This run uses the IHP SG13G2 PDK with a modified .lib file. The gates' delay, capacitance and power values were changed, so the results differ from those of the original IHP SG13G2. The other PDK files (.lef, .gds, wire RC) are unchanged.

<file path="src/rtl/sap_mem_arbiter_if.sv">
// sap_mem_arbiter_if: CPU/loader request ports and single-port RAM bus for sap_mem_arbiter
interface sap_mem_arbiter_if #(parameter int ADDR_W = 4);
  logic              halt;
  logic              cpu_req;
  logic              cpu_we;
  logic [ADDR_W-1:0] cpu_addr;
  logic [7:0]        cpu_wdata;
  logic              cpu_gnt;
  logic              cpu_rvalid;
  logic [7:0]        cpu_rdata;
  logic              ldr_req;
  logic              ldr_we;
  logic [ADDR_W-1:0] ldr_addr;
  logic [7:0]        ldr_wdata;
  logic              ldr_gnt;
  logic              ldr_rvalid;
  logic [7:0]        ldr_rdata;
  logic              ldr_err;
  logic              mem_we;
  logic [ADDR_W-1:0] mem_addr;
  logic [7:0]        mem_wdata;
  logic [7:0]        mem_rdata;
  modport slave (
    input  halt, cpu_req, cpu_we, cpu_addr, cpu_wdata,
    input  ldr_req, ldr_we, ldr_addr, ldr_wdata, mem_rdata,
    output cpu_gnt, cpu_rvalid, cpu_rdata,
    output ldr_gnt, ldr_rvalid, ldr_rdata, ldr_err,
    output mem_we, mem_addr, mem_wdata
  );
  modport master (
    output halt, cpu_req, cpu_we, cpu_addr, cpu_wdata,
    output ldr_req, ldr_we, ldr_addr, ldr_wdata, mem_rdata,
    input  cpu_gnt, cpu_rvalid, cpu_rdata,
    input  ldr_gnt, ldr_rvalid, ldr_rdata, ldr_err,
    input  mem_we, mem_addr, mem_wdata
  );
endinterface

</file>
<file path="src/rtl/sap_mem_arbiter.sv">
// sap_mem_arbiter: CPU/loader RAM arbiter; define SAP_ARB_WRPROTECT_EN to block loader writes while running
module sap_mem_arbiter #(
  parameter int ADDR_W = 4
) (
  input logic              clk,
  input logic              reset,
  sap_mem_arbiter_if.slave bus
);
  typedef enum logic [1:0] {IDLE, CPU_ACC, LDR_ACC} state_e;
  state_e            state_q, state_d;
  logic              last_ldr_q, last_ldr_d;
  logic              rd_v_q, rd_v_d;
  logic              rd_ldr_q, rd_ldr_d;
  logic              cpu_rvalid_q, cpu_rvalid_d;
  logic              ldr_rvalid_q, ldr_rvalid_d;
  logic [7:0]        cpu_rdata_q, cpu_rdata_d;
  logic [7:0]        ldr_rdata_q, ldr_rdata_d;
  logic              cpu_el, ldr_el, ldr_wins, wp;
  logic [ADDR_W-1:0] mem_addr;
`ifdef SAP_ARB_WRPROTECT_EN
  assign wp = state_q == LDR_ACC && bus.ldr_we && !bus.halt;
`else
  assign wp = 1'b0;
`endif
  always_comb begin
    cpu_el       = bus.cpu_req && state_q != CPU_ACC;
    ldr_el       = bus.ldr_req && state_q != LDR_ACC;
    ldr_wins     = ldr_el && (!cpu_el || bus.halt || !last_ldr_q);
    state_d      = ldr_wins ? LDR_ACC : cpu_el ? CPU_ACC : IDLE;
    last_ldr_d   = state_d == IDLE ? last_ldr_q : state_d == LDR_ACC;
    rd_v_d       = (state_q == CPU_ACC && !bus.cpu_we) || (state_q == LDR_ACC && !bus.ldr_we);
    rd_ldr_d     = state_q == LDR_ACC;
    cpu_rvalid_d = rd_v_q && !rd_ldr_q;
    ldr_rvalid_d = rd_v_q && rd_ldr_q;
    cpu_rdata_d  = cpu_rvalid_d ? bus.mem_rdata : cpu_rdata_q;
    ldr_rdata_d  = ldr_rvalid_d ? bus.mem_rdata : ldr_rdata_q;
    mem_addr     = state_q == CPU_ACC ? bus.cpu_addr : state_q == LDR_ACC ? bus.ldr_addr : '0;
  end
  always_ff @(posedge clk) begin
    if (reset) begin
      state_q      <= IDLE;
      last_ldr_q   <= 1'b1;
      rd_v_q       <= 1'b0;
      rd_ldr_q     <= 1'b0;
      cpu_rvalid_q <= 1'b0;
      ldr_rvalid_q <= 1'b0;
      cpu_rdata_q  <= '0;
      ldr_rdata_q  <= '0;
    end else begin
      state_q      <= state_d;
      last_ldr_q   <= last_ldr_d;
      rd_v_q       <= rd_v_d;
      rd_ldr_q     <= rd_ldr_d;
      cpu_rvalid_q <= cpu_rvalid_d;
      ldr_rvalid_q <= ldr_rvalid_d;
      cpu_rdata_q  <= cpu_rdata_d;
      ldr_rdata_q  <= ldr_rdata_d;
    end
  end
  assign bus.cpu_gnt    = state_q == CPU_ACC;
  assign bus.ldr_gnt    = state_q == LDR_ACC;
  assign bus.cpu_rvalid = cpu_rvalid_q;
  assign bus.ldr_rvalid = ldr_rvalid_q;
  assign bus.cpu_rdata  = cpu_rdata_q;
  assign bus.ldr_rdata  = ldr_rdata_q;
  assign bus.ldr_err    = wp;
  assign bus.mem_addr   = mem_addr;
  assign bus.mem_we     = state_q == CPU_ACC ? bus.cpu_we : state_q == LDR_ACC ? bus.ldr_we && !wp : 1'b0;
  assign bus.mem_wdata  = state_q == CPU_ACC ? bus.cpu_wdata : state_q == LDR_ACC ? bus.ldr_wdata : 8'h00;
endmodule

</file>
<file path="src/flat_wrapper.sv">
// flat-port wrapper written by rule: the top's interface ports become plain ports
module sap_mem_arbiter_flat 
#(
  parameter int ADDR_W = 4
)
  (clk, reset, bus_halt, bus_cpu_req, bus_cpu_we, bus_cpu_addr, bus_cpu_wdata, bus_ldr_req, bus_ldr_we, bus_ldr_addr, bus_ldr_wdata, bus_mem_rdata, bus_cpu_gnt, bus_cpu_rvalid, bus_cpu_rdata, bus_ldr_gnt, bus_ldr_rvalid, bus_ldr_rdata, bus_ldr_err, bus_mem_we, bus_mem_addr, bus_mem_wdata);
  sap_mem_arbiter_if #(.ADDR_W(ADDR_W)) bus_i ();
  input logic clk;
  input logic reset;
  input wire logic [$bits(bus_i.halt)-1:0] bus_halt;
  input wire logic [$bits(bus_i.cpu_req)-1:0] bus_cpu_req;
  input wire logic [$bits(bus_i.cpu_we)-1:0] bus_cpu_we;
  input wire logic [$bits(bus_i.cpu_addr)-1:0] bus_cpu_addr;
  input wire logic [$bits(bus_i.cpu_wdata)-1:0] bus_cpu_wdata;
  input wire logic [$bits(bus_i.ldr_req)-1:0] bus_ldr_req;
  input wire logic [$bits(bus_i.ldr_we)-1:0] bus_ldr_we;
  input wire logic [$bits(bus_i.ldr_addr)-1:0] bus_ldr_addr;
  input wire logic [$bits(bus_i.ldr_wdata)-1:0] bus_ldr_wdata;
  input wire logic [$bits(bus_i.mem_rdata)-1:0] bus_mem_rdata;
  output wire logic [$bits(bus_i.cpu_gnt)-1:0] bus_cpu_gnt;
  output wire logic [$bits(bus_i.cpu_rvalid)-1:0] bus_cpu_rvalid;
  output wire logic [$bits(bus_i.cpu_rdata)-1:0] bus_cpu_rdata;
  output wire logic [$bits(bus_i.ldr_gnt)-1:0] bus_ldr_gnt;
  output wire logic [$bits(bus_i.ldr_rvalid)-1:0] bus_ldr_rvalid;
  output wire logic [$bits(bus_i.ldr_rdata)-1:0] bus_ldr_rdata;
  output wire logic [$bits(bus_i.ldr_err)-1:0] bus_ldr_err;
  output wire logic [$bits(bus_i.mem_we)-1:0] bus_mem_we;
  output wire logic [$bits(bus_i.mem_addr)-1:0] bus_mem_addr;
  output wire logic [$bits(bus_i.mem_wdata)-1:0] bus_mem_wdata;
  assign bus_i.halt = bus_halt;
  assign bus_i.cpu_req = bus_cpu_req;
  assign bus_i.cpu_we = bus_cpu_we;
  assign bus_i.cpu_addr = bus_cpu_addr;
  assign bus_i.cpu_wdata = bus_cpu_wdata;
  assign bus_i.ldr_req = bus_ldr_req;
  assign bus_i.ldr_we = bus_ldr_we;
  assign bus_i.ldr_addr = bus_ldr_addr;
  assign bus_i.ldr_wdata = bus_ldr_wdata;
  assign bus_i.mem_rdata = bus_mem_rdata;
  assign bus_cpu_gnt = bus_i.cpu_gnt;
  assign bus_cpu_rvalid = bus_i.cpu_rvalid;
  assign bus_cpu_rdata = bus_i.cpu_rdata;
  assign bus_ldr_gnt = bus_i.ldr_gnt;
  assign bus_ldr_rvalid = bus_i.ldr_rvalid;
  assign bus_ldr_rdata = bus_i.ldr_rdata;
  assign bus_ldr_err = bus_i.ldr_err;
  assign bus_mem_we = bus_i.mem_we;
  assign bus_mem_addr = bus_i.mem_addr;
  assign bus_mem_wdata = bus_i.mem_wdata;
  sap_mem_arbiter #(.ADDR_W(ADDR_W)) u_core (.clk(clk), .reset(reset), .bus(bus_i));
endmodule
</file>
<file path="config.mk">
export PLATFORM = ihp-sg13g2
export DESIGN_NAME = sap_mem_arbiter_flat
export DESIGN_NICKNAME = d
export VERILOG_FILES = /design/src/rtl/sap_mem_arbiter_if.sv /design/src/rtl/sap_mem_arbiter.sv /design/src/flat_wrapper.sv
export SDC_FILE = /design/constraint.sdc
export NUM_CORES = 1
export LEC_CHECK = 0
export BUFFER_PORTS_ARGS = -buffer_cell sg13g2_buf_2
export CORE_MARGIN = 22
export CORE_UTILIZATION = 24
export CTS_BUF_LIST = sg13g2_buf_2
export CTS_CLUSTER_SIZE = 5
export DETAILED_ROUTE_END_ITERATION = 7
export GPL_TIMING_DRIVEN = 0
export LIB_FILES = /design/modified/sg13g2_stdcell_typ_1p20V_25C.lib
export SYNTH_ARGS = -nofsm -noshare
export SYNTH_HDL_FRONTEND = slang
export SYNTH_SLANG_ARGS = --single-unit
export TNS_END_PERCENT = 100
</file>
<file path="constraint.sdc">
create_clock -name clk -period 1.5 [get_ports clk]
set_input_delay 0 -clock clk [delete_from_list [all_inputs] [get_ports clk]]
set_output_delay 0 -clock clk [all_outputs]
set_load 0.01 [all_outputs]
</file>
<file path="ihp-sg13g2_excerpts/config.mk">
# Some lines of ihp-sg13g2/config.mk
# The design's config.mk overrides what is set with ?=.
export DONT_USE_CELLS += \
sg13g2_lgcp_1 \
sg13g2_sighold \
sg13g2_slgcp_1 \
sg13g2_dfrbp_2
export CORE_MARGIN ?= 17.5
export PLACE_DENSITY ?= 0.65
export MIN_ROUTING_LAYER    ?= Metal2
export MAX_ROUTING_LAYER    ?= Metal5
</file>
<file path="ihp-sg13g2_excerpts/tech.lef">
# Some lines of ihp-sg13g2/lef/sg13g2_tech.lef
LAYER Metal2
  TYPE ROUTING ;
  DIRECTION VERTICAL ;
  PITCH 0.48 ;
  WIDTH 0.20 ;
END Metal2
LAYER Metal3
  TYPE ROUTING ;
  DIRECTION HORIZONTAL ;
  PITCH 0.42 ;
  WIDTH 0.20 ;
END Metal3
LAYER Metal4
  TYPE ROUTING ;
  DIRECTION VERTICAL ;
  PITCH 0.48 ;
  WIDTH 0.20 ;
END Metal4
LAYER Metal5
  TYPE ROUTING ;
  DIRECTION HORIZONTAL ;
  PITCH 0.42 ;
  WIDTH 0.20 ;
END Metal5
# Some lines of ihp-sg13g2/lef/sg13g2_stdcell.lef
SITE CoreSite
  CLASS CORE ;
  SIZE 0.48 BY 3.78 ;
END CoreSite
</file>
<file path="ihp-sg13g2_excerpts/setRC.tcl">
# Some lines of ihp-sg13g2/setRC.tcl
# kohm/um and pF/um, for estimates until the routed wires are extracted.
set_layer_rc -layer Metal2 -resistance 2.53519E-03 -capacitance 1.69121E-04
set_layer_rc -layer Metal3 -resistance 1.54329E-03 -capacitance 1.82832E-04
set_layer_rc -layer Metal4 -resistance 6.31424E-04 -capacitance 1.66454E-04
set_layer_rc -layer Metal5 -resistance 6.84051E-04 -capacitance 8.57431E-05
set_wire_rc -signal -resistance 2.07259E-03 -capacitance 1.73072E-04
set_wire_rc -clock -resistance 2.48603E-03 -capacitance 1.44812E-04
</file>
<file path="ihp-sg13g2_excerpts/modified/cells.lib">
/* Modified .lib (not the original IHP SG13G2 values) */
/* Excerpt of the modified library that the flow read. Cells: for some kinds of gate, the type with
   the most instances after synthesis of run 1. It also covers part of the worst setup path after
   synthesis of run 1. Some of that path's arcs have their delay table, with only the index points
   near the path's slews and loads. The other tables are samples, cut to their first index points.
   Everything else is left out. */
/* /design/modified/sg13g2_stdcell_typ_1p20V_25C.lib (modified) */
library (sg13g2_stdcell_typ_1p20V_25C) {
  delay_model : table_lookup;
  capacitive_load_unit (1,pf);
  leakage_power_unit : "1pW";
  time_unit : "1ns";
  voltage_unit : "1V";
  input_threshold_pct_fall : 50;
  input_threshold_pct_rise : 50;
  nom_voltage : 1.2;
  output_threshold_pct_fall : 50;
  output_threshold_pct_rise : 50;
  slew_lower_threshold_pct_fall : 20;
  slew_lower_threshold_pct_rise : 20;
  slew_upper_threshold_pct_fall : 80;
  slew_upper_threshold_pct_rise : 80;
  power_lut_template (POWER_7x7ds1) {
    variable_1 : input_transition_time;
    variable_2 : total_output_net_capacitance;
  }
  lu_table_template (TIMING_DELAY_7x7ds1) {
    variable_1 : input_net_transition;
    variable_2 : total_output_net_capacitance;
  }
  power_lut_template (passive_POWER_7x1ds1) {
    variable_1 : input_transition_time;
  }
  cell (sg13g2_a21oi_1) {
    area : 9.072;
    cell_leakage_power : 147.675;
    pin (Y) {
      direction : "output";
      function : "!((A1*A2)+B1)";
      max_capacitance : 0.3;
      timing () {
        related_pin : "A2";
        timing_sense : negative_unate;
        timing_type : combinational;
        cell_rise (TIMING_DELAY_7x7ds1) {
          index_1 ("0.0186, 0.0966, 0.174");
          index_2 ("0.001, 0.0234, 0.039");
          values ( \
            "0.0791215, 0.268489, 0.398589", \
            "0.119699, 0.316277, 0.44658", \
            "0.144196, 0.356365, 0.487922" \
          );
        }
      }
      internal_power () {
        related_pin : "B1";
        rise_power (POWER_7x7ds1) {
          index_1 ("0.0186, 0.0966, 0.174");
          index_2 ("0.001, 0.0234");
          values ( \
            "0.00216068, 0.00259179", \
            "0.00210341, 0.00235201", \
            "0.00225179, 0.00227825" \
          );
        }
      }
    }
    pin (A1) {
      direction : "input";
      capacitance : 0.00286322;
    }
    pin (A2) {
      direction : "input";
      capacitance : 0.00289702;
    }
    pin (B1) {
      direction : "input";
      capacitance : 0.00273438;
    }
  }
  cell (sg13g2_and2_1) {
    area : 9.072;
    cell_leakage_power : 149.995;
    pin (X) {
      direction : "output";
      function : "(A*B)";
      max_capacitance : 0.3;
      timing () {
        related_pin : "A";
        timing_sense : positive_unate;
        timing_type : combinational;
        cell_rise (TIMING_DELAY_7x7ds1) {
          index_1 ("0.0186, 0.0966, 0.174");
          index_2 ("0.001, 0.0234, 0.039");
          values ( \
            "0.0954684, 0.194518, 0.25745", \
            "0.141822, 0.242273, 0.305096", \
            "0.17224, 0.273881, 0.337029" \
          );
        }
      }
    }
    pin (A) {
      direction : "input";
      capacitance : 0.00300022;
    }
    pin (B) {
      direction : "input";
      capacitance : 0.00299262;
    }
  }
  cell (sg13g2_buf_1) {
    area : 7.2576;
    cell_leakage_power : 185.333;
    pin (X) {
      direction : "output";
      function : "A";
      max_capacitance : 0.3;
    }
    pin (A) {
      direction : "input";
      capacitance : 0.00224076;
    }
  }
  cell (sg13g2_buf_8) {
    area : 23.5872;
    pin (X) {
      direction : "output";
      function : "A";
      max_capacitance : 2.4;
      timing () {
        related_pin : "A";
        timing_sense : positive_unate;
        timing_type : combinational;
        cell_rise (TIMING_DELAY_7x7ds1) {
          index_1 ("0.0186, 0.0966");
          index_2 ("0.001, 0.1872");
          values ( \
            "0.0592226, 0.136434", \
            "0.0992992, 0.177757" \
          );
        }
      }
    }
    pin (A) {
      direction : "input";
      capacitance : 0.00848012;
    }
  }
  cell (sg13g2_dfrbpq_1) {
    area : 48.9888;
    cell_leakage_power : 964.875;
    pin (Q) {
      direction : "output";
      function : "IQ";
      max_capacitance : 0.3;
      timing () {
        related_pin : "CLK";
        timing_sense : non_unate;
        timing_type : rising_edge;
        cell_rise (TIMING_DELAY_7x7ds1) {
          index_1 ("0.0186, 0.0966");
          index_2 ("0.001, 0.0234");
          values ( \
            "0.254789, 0.361136", \
            "0.316029, 0.423314" \
          );
        }
      }
    }
    pin (CLK) {
      direction : "input";
      capacitance : 0.00235423;
      internal_power () {
        rise_power (passive_POWER_7x1ds1) {
          index_1 ("0.0186, 0.0966, 0.174");
          values ( \
            "0.0082851, 0.00799537, 0.00801517" \
          );
        }
      }
    }
    pin (D) {
      direction : "input";
      capacitance : 0.00120668;
    }
    pin (RESET_B) {
      direction : "input";
      capacitance : 0.00432366;
    }
    ff (IQ,IQN) {
      clear : "RESET_B'";
      clocked_on : "CLK";
      next_state : "D";
    }
  }
  cell (sg13g2_inv_1) {
    area : 5.4432;
    cell_leakage_power : 66.1534;
    pin (Y) {
      direction : "output";
      function : "!(A)";
      max_capacitance : 0.3;
      timing () {
        related_pin : "A";
        timing_sense : negative_unate;
        timing_type : combinational;
        cell_rise (TIMING_DELAY_7x7ds1) {
          index_1 ("0.0186, 0.0966, 0.174");
          index_2 ("0.001, 0.0234, 0.039");
          values ( \
            "0.0370165, 0.152814, 0.230647", \
            "0.0717001, 0.229282, 0.310216", \
            "0.0890267, 0.289854, 0.380227" \
          );
        }
      }
    }
    pin (A) {
      direction : "input";
      capacitance : 0.0029248;
    }
  }
  cell (sg13g2_nand2_1) {
    area : 7.2576;
    cell_leakage_power : 87.7452;
    pin (Y) {
      direction : "output";
      function : "!(A*B)";
      max_capacitance : 0.3;
      internal_power () {
        related_pin : "B";
        rise_power (POWER_7x7ds1) {
          index_1 ("0.0186, 0.0966, 0.174");
          index_2 ("0.001, 0.0234");
          values ( \
            "0.00149616, 0.00160932", \
            "0.00137915, 0.00150491", \
            "0.00146838, 0.00145761" \
          );
        }
      }
    }
    pin (A) {
      direction : "input";
      capacitance : 0.0026262;
    }
    pin (B) {
      direction : "input";
      capacitance : 0.00271009;
    }
  }
  cell (sg13g2_nand2b_1) {
    area : 9.072;
    pin (Y) {
      direction : "output";
      function : "!(!A_N*B)";
      max_capacitance : 0.3;
      timing () {
        related_pin : "B";
        timing_sense : negative_unate;
        timing_type : combinational;
        cell_fall (TIMING_DELAY_7x7ds1) {
          index_1 ("0.0186, 0.0966");
          index_2 ("0.001, 0.0234, 0.039");
          values ( \
            "0.0401267, 0.140456, 0.20825", \
            "0.0648392, 0.178044, 0.246818" \
          );
        }
      }
    }
    pin (A_N) {
      direction : "input";
      capacitance : 0.00204038;
    }
    pin (B) {
      direction : "input";
      capacitance : 0.00275309;
    }
  }
  cell (sg13g2_nor2b_2) {
    area : 12.7008;
    cell_leakage_power : 405.207;
    pin (Y) {
      direction : "output";
      function : "!(A+!B_N)";
      max_capacitance : 0.6;
      timing () {
        related_pin : "B_N";
        timing_sense : positive_unate;
        timing_type : combinational;
        cell_rise (TIMING_DELAY_7x7ds1) {
          index_1 ("0.0186, 0.0966");
          index_2 ("0.001, 0.0468");
          values ( \
            "0.128834, 0.35093", \
            "0.191198, 0.413488" \
          );
        }
      }
    }
    pin (A) {
      direction : "input";
      capacitance : 0.00476419;
    }
    pin (B_N) {
      direction : "input";
      capacitance : 0.00225159;
    }
  }
  cell (sg13g2_o21ai_1) {
    area : 9.072;
    cell_leakage_power : 113.976;
    pin (Y) {
      direction : "output";
      function : "!((A1+A2)*B1)";
      max_capacitance : 0.3;
      timing () {
        related_pin : "A1";
        timing_sense : negative_unate;
        timing_type : combinational;
        cell_rise (TIMING_DELAY_7x7ds1) {
          index_1 ("0.0186, 0.0966, 0.174");
          index_2 ("0.001, 0.0234, 0.039");
          values ( \
            "0.124325, 0.415946, 0.61563", \
            "0.177348, 0.47622, 0.67643", \
            "0.211824, 0.527803, 0.728746" \
          );
        }
      }
    }
    pin (A1) {
      direction : "input";
      capacitance : 0.00377614;
    }
    pin (A2) {
      direction : "input";
      capacitance : 0.00374147;
    }
    pin (B1) {
      direction : "input";
      capacitance : 0.00359479;
    }
  }
  cell (sg13g2_tiehi) {
    area : 7.2576;
    cell_leakage_power : 110.906;
    pin (L_HI) {
      direction : "output";
      function : "1";
    }
  }
}
</file>
Results with the modified .lib:
# The excerpt's cells in the synthesized netlist of run 1

Cells by type:

| cell type                    | number | area of all instances (µm²) |
|---|---|---|
| nand2_1                      | 33     | 239.5 |
| dfrbpq_1                     | 23     | 1126.7 |
| a21oi_1                      | 18     | 163.3 |
| inv_1                        | 14     | 76.2 |
| nand2b_1                     | 5      | 45.4 |
| buf_1                        | 5      | 36.3 |
| buf_8                        | 3      | 70.8 |
| nor2b_2                      | 3      | 38.1 |
| and2_1                       | 1      | 9.1 |
| o21ai_1                      | 1      | 9.1 |
| tiehi                        | 1      | 7.3 |
| types not in the excerpt (9) | 24     | 251.7 |
| total                        | 131    | 2073.4 |

# Cell delays on the worst setup path before layout of run 1

OpenSTA, ideal clock, no wires.

Kind: flip-flop to flip-flop
Launch clock arrival: 0.0000 ns

Arcs:

| cell type | timing arc | edges        | input transition (ns) | fanout | output load (pF) | cell delay (ns) | output arrival (ns) |
|---|---|---|---|---|---|---|---|
| dfrbpq_1  | CLK to Q   | rise to rise | 0.0000                | 2      | 0.0072           | 0.2695          | 0.2695 |
| nor2b_2   | B_N to Y   | rise to rise | 0.0667                | 1      | 0.0038           | 0.1809          | 0.4504 |
| buf_4     | A to X     | rise to rise | 0.0658                | 9      | 0.0318           | 0.1287          | 0.5791 |
| buf_8     | A to X     | rise to rise | 0.0528                | 10     | 0.0359           | 0.0914          | 0.6705 |
| nand2b_1  | B to Y     | rise to fall | 0.0346                | 1      | 0.0028           | 0.0537          | 0.7242 |
| a21oi_1   | A2 to Y    | fall to rise | 0.0354                | 1      | 0.0012           | 0.0896          | 0.8138 |

Arrival: 0.8138 ns
Data required time: 1.2837 ns
Path slack: 0.4699 ns

Results with the modified .lib:
==> results of run 1 <==
area by class of cell:
type / instances / share of cell area [%]
Multi-Input combinational cell: 83 / 23.5
Clock buffer: 6 / 1.74
Buffer: 8 / 3.42
Timing Repair Buffer: 87 / 27.3
Sequential cell: 23 / 36.0
Tie cell: 24 / 5.57
Inverter: 14 / 2.44
state kept, by name, summed over array words and instances, names as in the netlist:
name,count
u_core.bus.cpu_rdata,8
u_core.bus.ldr_rdata,8
u_core.state_q,2
u_core.bus.cpu_rvalid,1
u_core.bus.ldr_rvalid,1
u_core.last_ldr_q,1
u_core.rd_ldr_q,1
u_core.rd_v_q,1
critical path, delay by kind of cell (launching register included):
family | cells | cell delay, ns
AOI/OAI and AO/OA | 1 | 0.10
buffers and inverters | 6 | 0.55
DFF | 1 | 0.31
and+or+nand+nor | 1 | 0.20
per-stage QoR:
step                      std cells  total power (µW)
after floorplan                 153               714
after global placement          224               798
after detailed placement        232               805
after CTS                       242              1030
after global routing            245              1080
final                           245              1030
power by group:
group / internal, µW / switching, µW
clock: 102 / 116
sequential: 629 / 4.41
combinational: 109 / 72.8
kinds of logic after synthesis:
logic type	count (synthesis)	synth area share, %
simple gates	51	20.3
buf+inv	23	9.54
other cells	2	0.700
compound gates	32	15.1
flops	23	54.3
placed cells by master, fill, tap and decap left out:
cell type,n
nor2b_1,2
and2_1,1
nor2_1,3
nand2b_1,5
o21ai_1,1
nand2_1,33
nand3b_1,1
dfrbpq_1,23
a21oi_1,18
tiehi,23
inv_1,14
buf_2,77
a22oi_1,13
nor2_2,1
nor3_1,1
nor2b_2,3
tielo,1
buf_4,1
buf_1,13
dlygate4sd3_1,4
nor3_2,1
buf_8,6
path summary, 6_finish.rpt:
kind,start,end,slack [ns],depth (start not counted)
min reg2reg,u_core.bus.cpu_rdata[7]$_SDFFE_PP0P_,u_core.bus.cpu_rdata[7]$_SDFFE_PP0P_,0.48,2
min,bus_mem_rdata[0],u_core.bus.cpu_rdata[0]$_SDFFE_PP0P_,0.01,3
max reg2reg,u_core.state_q[0]$_SDFF_PP0_,u_core.rd_v_q$_SDFF_PP0_,0.28,7
max,u_core.state_q[0]$_SDFF_PP0_,bus_mem_wdata[2],0.13,8
per-layer routing:
layer   vias to the layer above  wire length, µm  global-route usage, %
Metal1                      646                -                      -
Metal2                      432             2360                   8.05
Metal4                        0                4                      0
Metal3                        2             3160                   8.10
Metal5                        -                0                      0
what timing repair did:
| action | CTS | global route |
|---|---|---|
| pin swaps | 0 | 2 |
| endpoints found under the setup margin | 11 | 8 |
| endpoints found under the hold margin | 3 | 3 |
| setup buffers | 2 | 2 |
| hold buffers | 2 | 2 |
| gates resized for setup | 6 | 5 |
==> results.sh, run 1 <==
export IMPL_path_max_fanout=8
export IMPL_arrival_ns=1.37
export IMPL_drv_fanout=0
export IMPL_yosysMostFrequentCell="nand2_1"
export IMPL_tightest_slew_ns=0.262
export IMPL_rows=24
export IMPL_cts_tree="built"
export IMPL_cts_sinks=23
export IMPL_max_slew_margin_pct=89.5
export IMPL_port_buffers=71
export IMPL_yosysTopAreaCell="dfrbpq_1"
export IMPL_nNetsFinal=285
export IMPL_synthFlopType="dfrbpq_1"
export IMPL_slowest_delay_ns=0.31
export IMPL_final_seq_area_um2=1130
export IMPL_clock_path_buffers=2
export IMPL_power_density_nw_per_um2=331
export IMPL_period_minus_slack_ns=1.37
export IMPL_synth_seq_cells=23
export IMPL_n_fill_cell=555
export IMPL_drtPass1Iterations=3
export IMPL_finalHoldViolations=0
export IMPL_synth_top_area_share_pct=54.3
export IMPL_grt_overflow_total=0
export IMPL_holdWs_ns=0.0126
export IMPL_antenna_found_initial=0
export IMPL_required_ns=1.50
export IMPL_slowest_stage="dfrbpq_1"
export IMPL_die_h_um=137
export IMPL_hp_class="input pin to flip-flop"
export IMPL_routed_wl_mm=5.53
export IMPL_seq_area_frac_synth_pct=54.3
export IMPL_synth_area_top_cells="dfrbpq_1, nand2_1, a21oi_1, a22oi_1, inv_1"
export IMPL_fmax_mhz=732
export IMPL_drive_gt1_share_pct=36.3
export IMPL_vias=1080
export IMPL_avgViaCountPerCell=4.41
export IMPL_drtAntennaViolNets=0
export IMPL_crit_type="flip-flop to primary output"
export IMPL_synth_cells=131
export IMPL_clk_transition_reported_paths_ns=0.06
export IMPL_initial_core_util_pct=24.7
export IMPL_period_share_pct=91.0
export IMPL_drc=0
export IMPL_drv_cap=0
export IMPL_die_area_um2=18800
export IMPL_grt_start_max_net_pins=9
export IMPL_wire_per_inst_um=22.6
export IMPL_p_leak_uw=0.648
export IMPL_yosys_warnings=1
export IMPL_dp_worst_setup_slack_ns=-0.00626
export IMPL_fin_skew_ns=0.00485
export IMPL_core_um2=8400
export IMPL_vdd_ir_drop_max_mv=7.81
export IMPL_dp_hpwl_mm=4.68
export IMPL_setup_tns_ns=0
export IMPL_numCtsBuffers=5
export IMPL_die_w_um=137
export IMPL_io_pin_count=73
export IMPL_syn_avg_cell_area_um2=15.8
export IMPL_rsz0062_at_grt="no"
export IMPL_final_area_um2=3130
export IMPL_synth_area_um2=2070
export IMPL_grt_total_usage_pct=4.06
export IMPL_place_congestion=0.604
export IMPL_setup_viol=0
export IMPL_drtIter0Drc=35
export IMPL_status="finished clean"
export IMPL_critical_path_most_common_cell="buf_8"
export IMPL_num_tap_cells=0
export IMPL_final_util_pct=37.2
export IMPL_worst_slack_ns=0.134
export IMPL_syn2layout_area_growth_pct=50.7
export IMPL_end_kind="primary output"
export IMPL_insertion_delay_ns=0.21
export IMPL_path_cells="nor2b_2, buf_8, buf_8, buf_8, buf_8, a22oi_1, inv_1, buf_2"
export IMPL_grt_pass1_wl_mm=8.12
export IMPL_grt_pass1_vias=1169
export IMPL_multi_input_area_um2=735
export IMPL_cp_start_kind="flip-flop"
export IMPL_h_tree_depth=2
export IMPL_slew_violations=0
export IMPL_yosys_top_cells_count="nand2_1, dfrbpq_1, a21oi_1"
export IMPL_diodes=0
export IMPL_postPlaceCellArea_um2=2940
export IMPL_yosys_cell_types_count=20
export IMPL_cts_root_buf="buf_2"
No activity file was read; power rests on OpenSTA's default activity.
==> inputs of run 2 (changes only) <==
- PLACE_DENSITY: default -> 0.53
Results with the modified .lib:
==> run 2 against run 1 <==
Register-to-register slack barely moved. Critical path depth decreased by 1. Final cell count is 0.82% lower. Global-route usage barely moved.
==> results.sh, run 2 (synthesis results as in run 1) <==
export IMPL_grt_pass1_wl_mm=8.14
export IMPL_place_congestion=0.520
export IMPL_wl_metal4_um=73
export IMPL_drive_gt1_share_pct=37.0
export IMPL_tightest_slew_ns=0.245
export IMPL_clock_path_buffers=2
export IMPL_final_cell_mix="buf_2, nand2_1, tiehi"
export IMPL_drc=0
export IMPL_drtAntennaViolNets=0
export IMPL_end_kind="primary output"
export IMPL_status="finished clean"
export IMPL_pwr_share_comb_pct=16.8
export IMPL_cts_root_buf="buf_2"
export IMPL_syn2layout_area_growth_pct=48.4
export IMPL_hp_class="input pin to flip-flop"
export IMPL_port_buffers=71
export IMPL_clk_transition_reported_paths_ns=0.07
export IMPL_nNetsFinal=283
export IMPL_fmax_mhz=742
export IMPL_die_w_um=137
export IMPL_cts_tree="built"
export IMPL_metal3_length_mm=1.93
export IMPL_grt_pass1_vias=1201
export IMPL_path_max_fanout=8
export IMPL_die_area_um2=18800
export IMPL_p_total_uw=1020
export IMPL_metal2Wirelength_mm=3.56
export IMPL_grt_overflow_total=0
export IMPL_h_tree_depth=2
export IMPL_vias=1114
export IMPL_cp_start_kind="flip-flop"
export IMPL_cts_sinks=23
export IMPL_arrival_ns=1.35
export IMPL_drv_fanout=0
export IMPL_period_share_pct=89.8
export IMPL_routed_wl_mm=5.56
export IMPL_avgViaCountPerCell=4.58
export IMPL_setup_tns_ns=0
export IMPL_numCtsBuffers=5
export IMPL_setup_viol=0
export IMPL_dp_hpwl_mm=4.77
export IMPL_slew_violations=0
export IMPL_rows=24
export IMPL_p_clk_share_pct=21.1
export IMPL_vdd_ir_drop_max_mv=2.53
export IMPL_crit_type="flip-flop to primary output"
export IMPL_grt_start_max_net_pins=9
export IMPL_power_density_nw_per_um2=331
export IMPL_core_um2=8400
export IMPL_required_ns=1.50
export IMPL_p_leak_uw=0.643
export IMPL_p_int_uw=832
export IMPL_drtPass1Iterations=4
export IMPL_drtIter0Drc=38
export IMPL_insertion_delay_ns=0.20
export IMPL_io_pin_count=73
export IMPL_diodes=0
export IMPL_grt_total_usage_pct=4.02
export IMPL_fin_skew_ns=0.00423
export IMPL_power_switching_uw=187
export IMPL_max_slew_margin_pct=90.2
export IMPL_period_minus_slack_ns=1.35
export IMPL_die_h_um=137
export IMPL_initial_core_util_pct=24.7
export IMPL_seq_power_share_pct=62.1
export IMPL_swShare_pct=18.4
export IMPL_final_common_cell="buf_2"
export IMPL_drv_cap=0
export IMPL_wire_per_inst_um=22.9
export IMPL_num_tap_cells=0
export IMPL_finalHoldViolations=0
export IMPL_antenna_found_initial=0
-- run 2: cell types whose count changed in the layout (fill, tap and decap cells not counted) --
cell | previous run | this run
dlygate4sd3_1 | 4 | 3
buf_4 | 1 | 4
dfrbpq_1 | 23 | 22
dfrbpq_2 | 0 | 1
buf_1 | 13 | 12
buf_8 | 6 | 3
-- run 2: area by class of cell --
cell class              count  area, µm²
plain buffers               8       98.0
clock buffers               6       54.4
fillers                   583       5330
inverters                  14       76.2
multi-input cells          83        735
flip-flops and latches     23       1130
tie cells                  24        174
repair buffers             85        811
-- run 2: path summary, 6_finish.rpt --
| kind | slack (ns) | end | startpoint | depth (start not counted) |
|---|---|---|---|---|
| max | 0.15 | bus_mem_addr[0] | u_core.state_q[0]$_SDFF_PP0_ | 7 |
| min | 0.02 | u_core.bus.cpu_rdata[5]$_SDFFE_PP0P_ | bus_mem_rdata[5] | 3 |
| max reg2reg | 0.28 | u_core.rd_ldr_q$_SDFF_PP0_ | u_core.state_q[1]$_SDFF_PP0_ | 6 |
| min reg2reg | 0.48 | u_core.bus.cpu_rdata[0]$_SDFFE_PP0P_ | u_core.bus.cpu_rdata[0]$_SDFFE_PP0P_ | 2 |
-- run 2: layer usage --
| metal | part of all wire, % | GRT usage (%) |
|---|---|---|
| Metal4 | 1.3 | 0 |
| Metal5 | 0 | 0 |
| Metal3 | 35 | 5.30 |
| Metal2 | 64 | 11.6 |
-- run 2: worst max-delay path, stage by stage, from the launching register on --
cell and delay (ns):
dfrbpq_1 0.31, nor2b_2 0.20, buf_4 0.15, buf_8 0.09, buf_4 0.11, a22oi_1 0.11, inv_1 0.08, buf_2 0.10
-- run 2: timing repair --
item / CTS / global route
endpoints found under the hold margin: 1 / 2
setup buffers: 1 / 2
setup endpoints to repair: 9 / 8
pin swaps: 0 / 1
hold buffers: 1 / 2
resized for setup: 6 / 4
-- run 2: stage by stage --
stage                     hold WS, ns  utilization, %  area, µm²  std cells  setup WS [ns]
after floorplan                0.0903               -       2230        153          0.470
after global placement          0.215            34.2       2880        224          0.390
after detailed placement        0.218            34.9       2940        232        -0.0159
after CTS                     0.00313            36.1       3030        240         0.0148
after global routing          0.00762            36.6       3080        243       -0.00551
final                          0.0173            36.6       3080        243          0.152
-- run 2: power groups by stage --
stage	logic [µW]	clock network, µW	registers, µW
floorplan	68.1	0	646
global placement	152	0	645
detailed placement	159	0	646
CTS	167	226	633
global route	187	246	633
finish	171	215	634
==> inputs of run 3 (changes only) <==
- CORE_UTILIZATION: 24 -> 45
- PLACE_DENSITY: 0.53 -> 0.86
- clock period: 1.5 -> 1.55 ns (I/O delays scaled with it)
Results with the modified .lib:
==> run 3 against run 2 <==
Critical path depth rose by 1. Die area down 33%. Clock skew grew 0.0033 ns. Critical endpoint is now bus_mem_wdata[5]. Cell area fell by 1.4%. Largest cell class unchanged. Clock power is 5% lower. Global-route usage up 1.9 points. Setup slack got worse by 0.049 ns. First-iteration DRC count grew 79%. Wire length fell by 4.9%. Final cell count shrank 1.6%. Sequential power is 3% lower. Sequential share of layout area grew 0.59 points.
==> results.sh, run 3 (synthesis results as in run 1) <==
export IMPL_dp_hpwl_mm=4.57
export IMPL_slew_violations=0
export IMPL_final_area_um2=3030
export IMPL_syn2layout_area_growth_pct=46.3
export IMPL_dp_worst_setup_slack_ns=0.113
export IMPL_drtIter0Drc=68
export IMPL_end_kind="primary output"
export IMPL_die_area_um2=12500
export IMPL_wire_per_inst_um=22.1
export IMPL_drv_cap=0
export IMPL_routed_wl_mm=5.28
export IMPL_cts_root_buf="buf_2"
export IMPL_rows=17
export IMPL_drv_fanout=0
export IMPL_path_max_fanout=8
export IMPL_setup_viol=0
export IMPL_final_cell_mix="buf_2, nand2_1, tiehi"
export IMPL_antenna_found_initial=0
export IMPL_wl_metal4_um=64
export IMPL_drtPass1Iterations=4
export IMPL_vias=1130
export IMPL_status="finished clean"
export IMPL_swShare_pct=18.2
export IMPL_vdd_ir_drop_max_mv=2.78
export IMPL_core_um2=4350
export IMPL_cts_tree="built"
export IMPL_die_h_um=112
export IMPL_arrival_ns=1.45
export IMPL_drc=0
export IMPL_die_w_um=112
export IMPL_hp_class="input pin to flip-flop"
export IMPL_tightest_slew_ns=0.277
export IMPL_num_tap_cells=0
export IMPL_period_share_pct=93.3
export IMPL_required_ns=1.55
export IMPL_p_int_uw=801
export IMPL_highest_layer="Metal5"
export IMPL_crit_type="flip-flop to primary output"
export IMPL_seq_power_share_pct=62.7
export IMPL_metal3_length_mm=2.34
export IMPL_h_tree_depth=2
export IMPL_initial_core_util_pct=47.7
export IMPL_metal2Wirelength_mm=2.88
export IMPL_pwr_share_comb_pct=16.4
export IMPL_worst_slack_ns=0.103
export IMPL_final_common_cell="buf_2"
export IMPL_place_congestion=0.594
export IMPL_clock_path_buffers=2
export IMPL_power_switching_uw=178
export IMPL_grt_pass1_vias=1120
export IMPL_p_leak_uw=0.182
export IMPL_avgViaCountPerCell=4.73
export IMPL_cp_start_kind="flip-flop"
export IMPL_diodes=0
export IMPL_grt_overflow_total=0
export IMPL_drtAntennaViolNets=0
export IMPL_numCtsBuffers=5
export IMPL_insertion_delay_ns=0.21
export IMPL_nNetsFinal=279
export IMPL_clk_transition_reported_paths_ns=0.07
export IMPL_p_clk_share_pct=20.8
export IMPL_grt_start_max_net_pins=9
export IMPL_fin_skew_ns=0.00758
export IMPL_port_buffers=71
export IMPL_holdWs_ns=0.0188
export IMPL_power_density_nw_per_um2=323
export IMPL_cts_sinks=23
export IMPL_io_pin_count=73
export IMPL_grt_pass1_wl_mm=7.73
export IMPL_max_slew_margin_pct=89.0
export IMPL_fmax_mhz=691
export IMPL_drive_gt1_share_pct=38.5
export IMPL_postPlaceCellArea_um2=2940
export IMPL_finalHoldViolations=0
export IMPL_period_minus_slack_ns=1.45
export IMPL_grt_total_usage_pct=5.88
run 3: changes by cell type in the layout (fill, tap and decap cells not counted):
cell,previous run,this run
buf_1,12,9
buf_2,77,78
dfrbpq_1,22,21
dfrbpq_2,1,2
dlygate4sd3_1,3,1
run 3: stage by stage:
| step | TNS, ns | power [µW] | util (%) | cells |
|---|---|---|---|---|
| floorplan | 0 | 691 | - | 153 |
| global placement | 0 | 771 | 66.2 | 224 |
| detailed placement | 0 | 779 | 67.5 | 232 |
| CTS | 0 | 982 | 69.3 | 239 |
| global route | -0.00255 | 1020 | 69.8 | 239 |
| finish | 0 | 980 | 69.8 | 239 |
run 3: worst paths after layout:
| check | slack, ns | cells after the start | start | to |
|---|---|---|---|---|
| setup / recovery | 0.10 | 8 | u_core.state_q[1]$_SDFF_PP0_ | bus_mem_wdata[5] |
| setup reg to reg | 0.32 | 6 | u_core.state_q[0]$_SDFF_PP0_ | u_core.state_q[1]$_SDFF_PP0_ |
| hold / removal | 0.02 | 3 | bus_mem_rdata[7] | u_core.bus.ldr_rdata[7]$_SDFFE_PP0P_ |
| hold reg to reg | 0.47 | 2 | u_core.bus.cpu_rdata[7]$_SDFFE_PP0P_ | u_core.bus.cpu_rdata[7]$_SDFFE_PP0P_ |
run 3: per-layer routing:
metal / up-vias / track usage [%]
Metal1: 634 / -
Metal2: 474 / 15.1
Metal3: 20 / 9.20
Metal4: 2 / 0
Metal5: - / 0
run 3: critical path: stages, from the launching register on:
cell and delay (ns):
dfrbpq_2 0.33, nor2b_2 0.18, buf_4 0.11, buf_4 0.12, buf_8 0.08, buf_2 0.11
a22oi_1 0.12, inv_1 0.08, buf_2 0.11
run 3: power by group through the flow:
stage	Clock, µW	Sequential [µW]	Combinational (µW)
after global placement	0	624	147
after global routing	229	614	174
final	204	615	161
after CTS	211	614	158
after detailed placement	0	625	154
after floorplan	0	625	65.9
run 3: area by class of cell:
type	count	area, µm²
fillers	213	1320
repair buffers	80	742
clock buffers	6	54.4
inverters	14	76.2
plain buffers	9	122
flip-flops and latches	23	1130
multi-input cells	83	735
tie cells	24	174
run 3: what timing repair did:
item,in CTS,in global routing
pin swaps,1,1
setup buffers,0,0
gates resized for setup,4,5
hold buffers,1,0
gates cloned,0,0
endpoints found under the hold margin,1,0
setup endpoints to repair,8,8
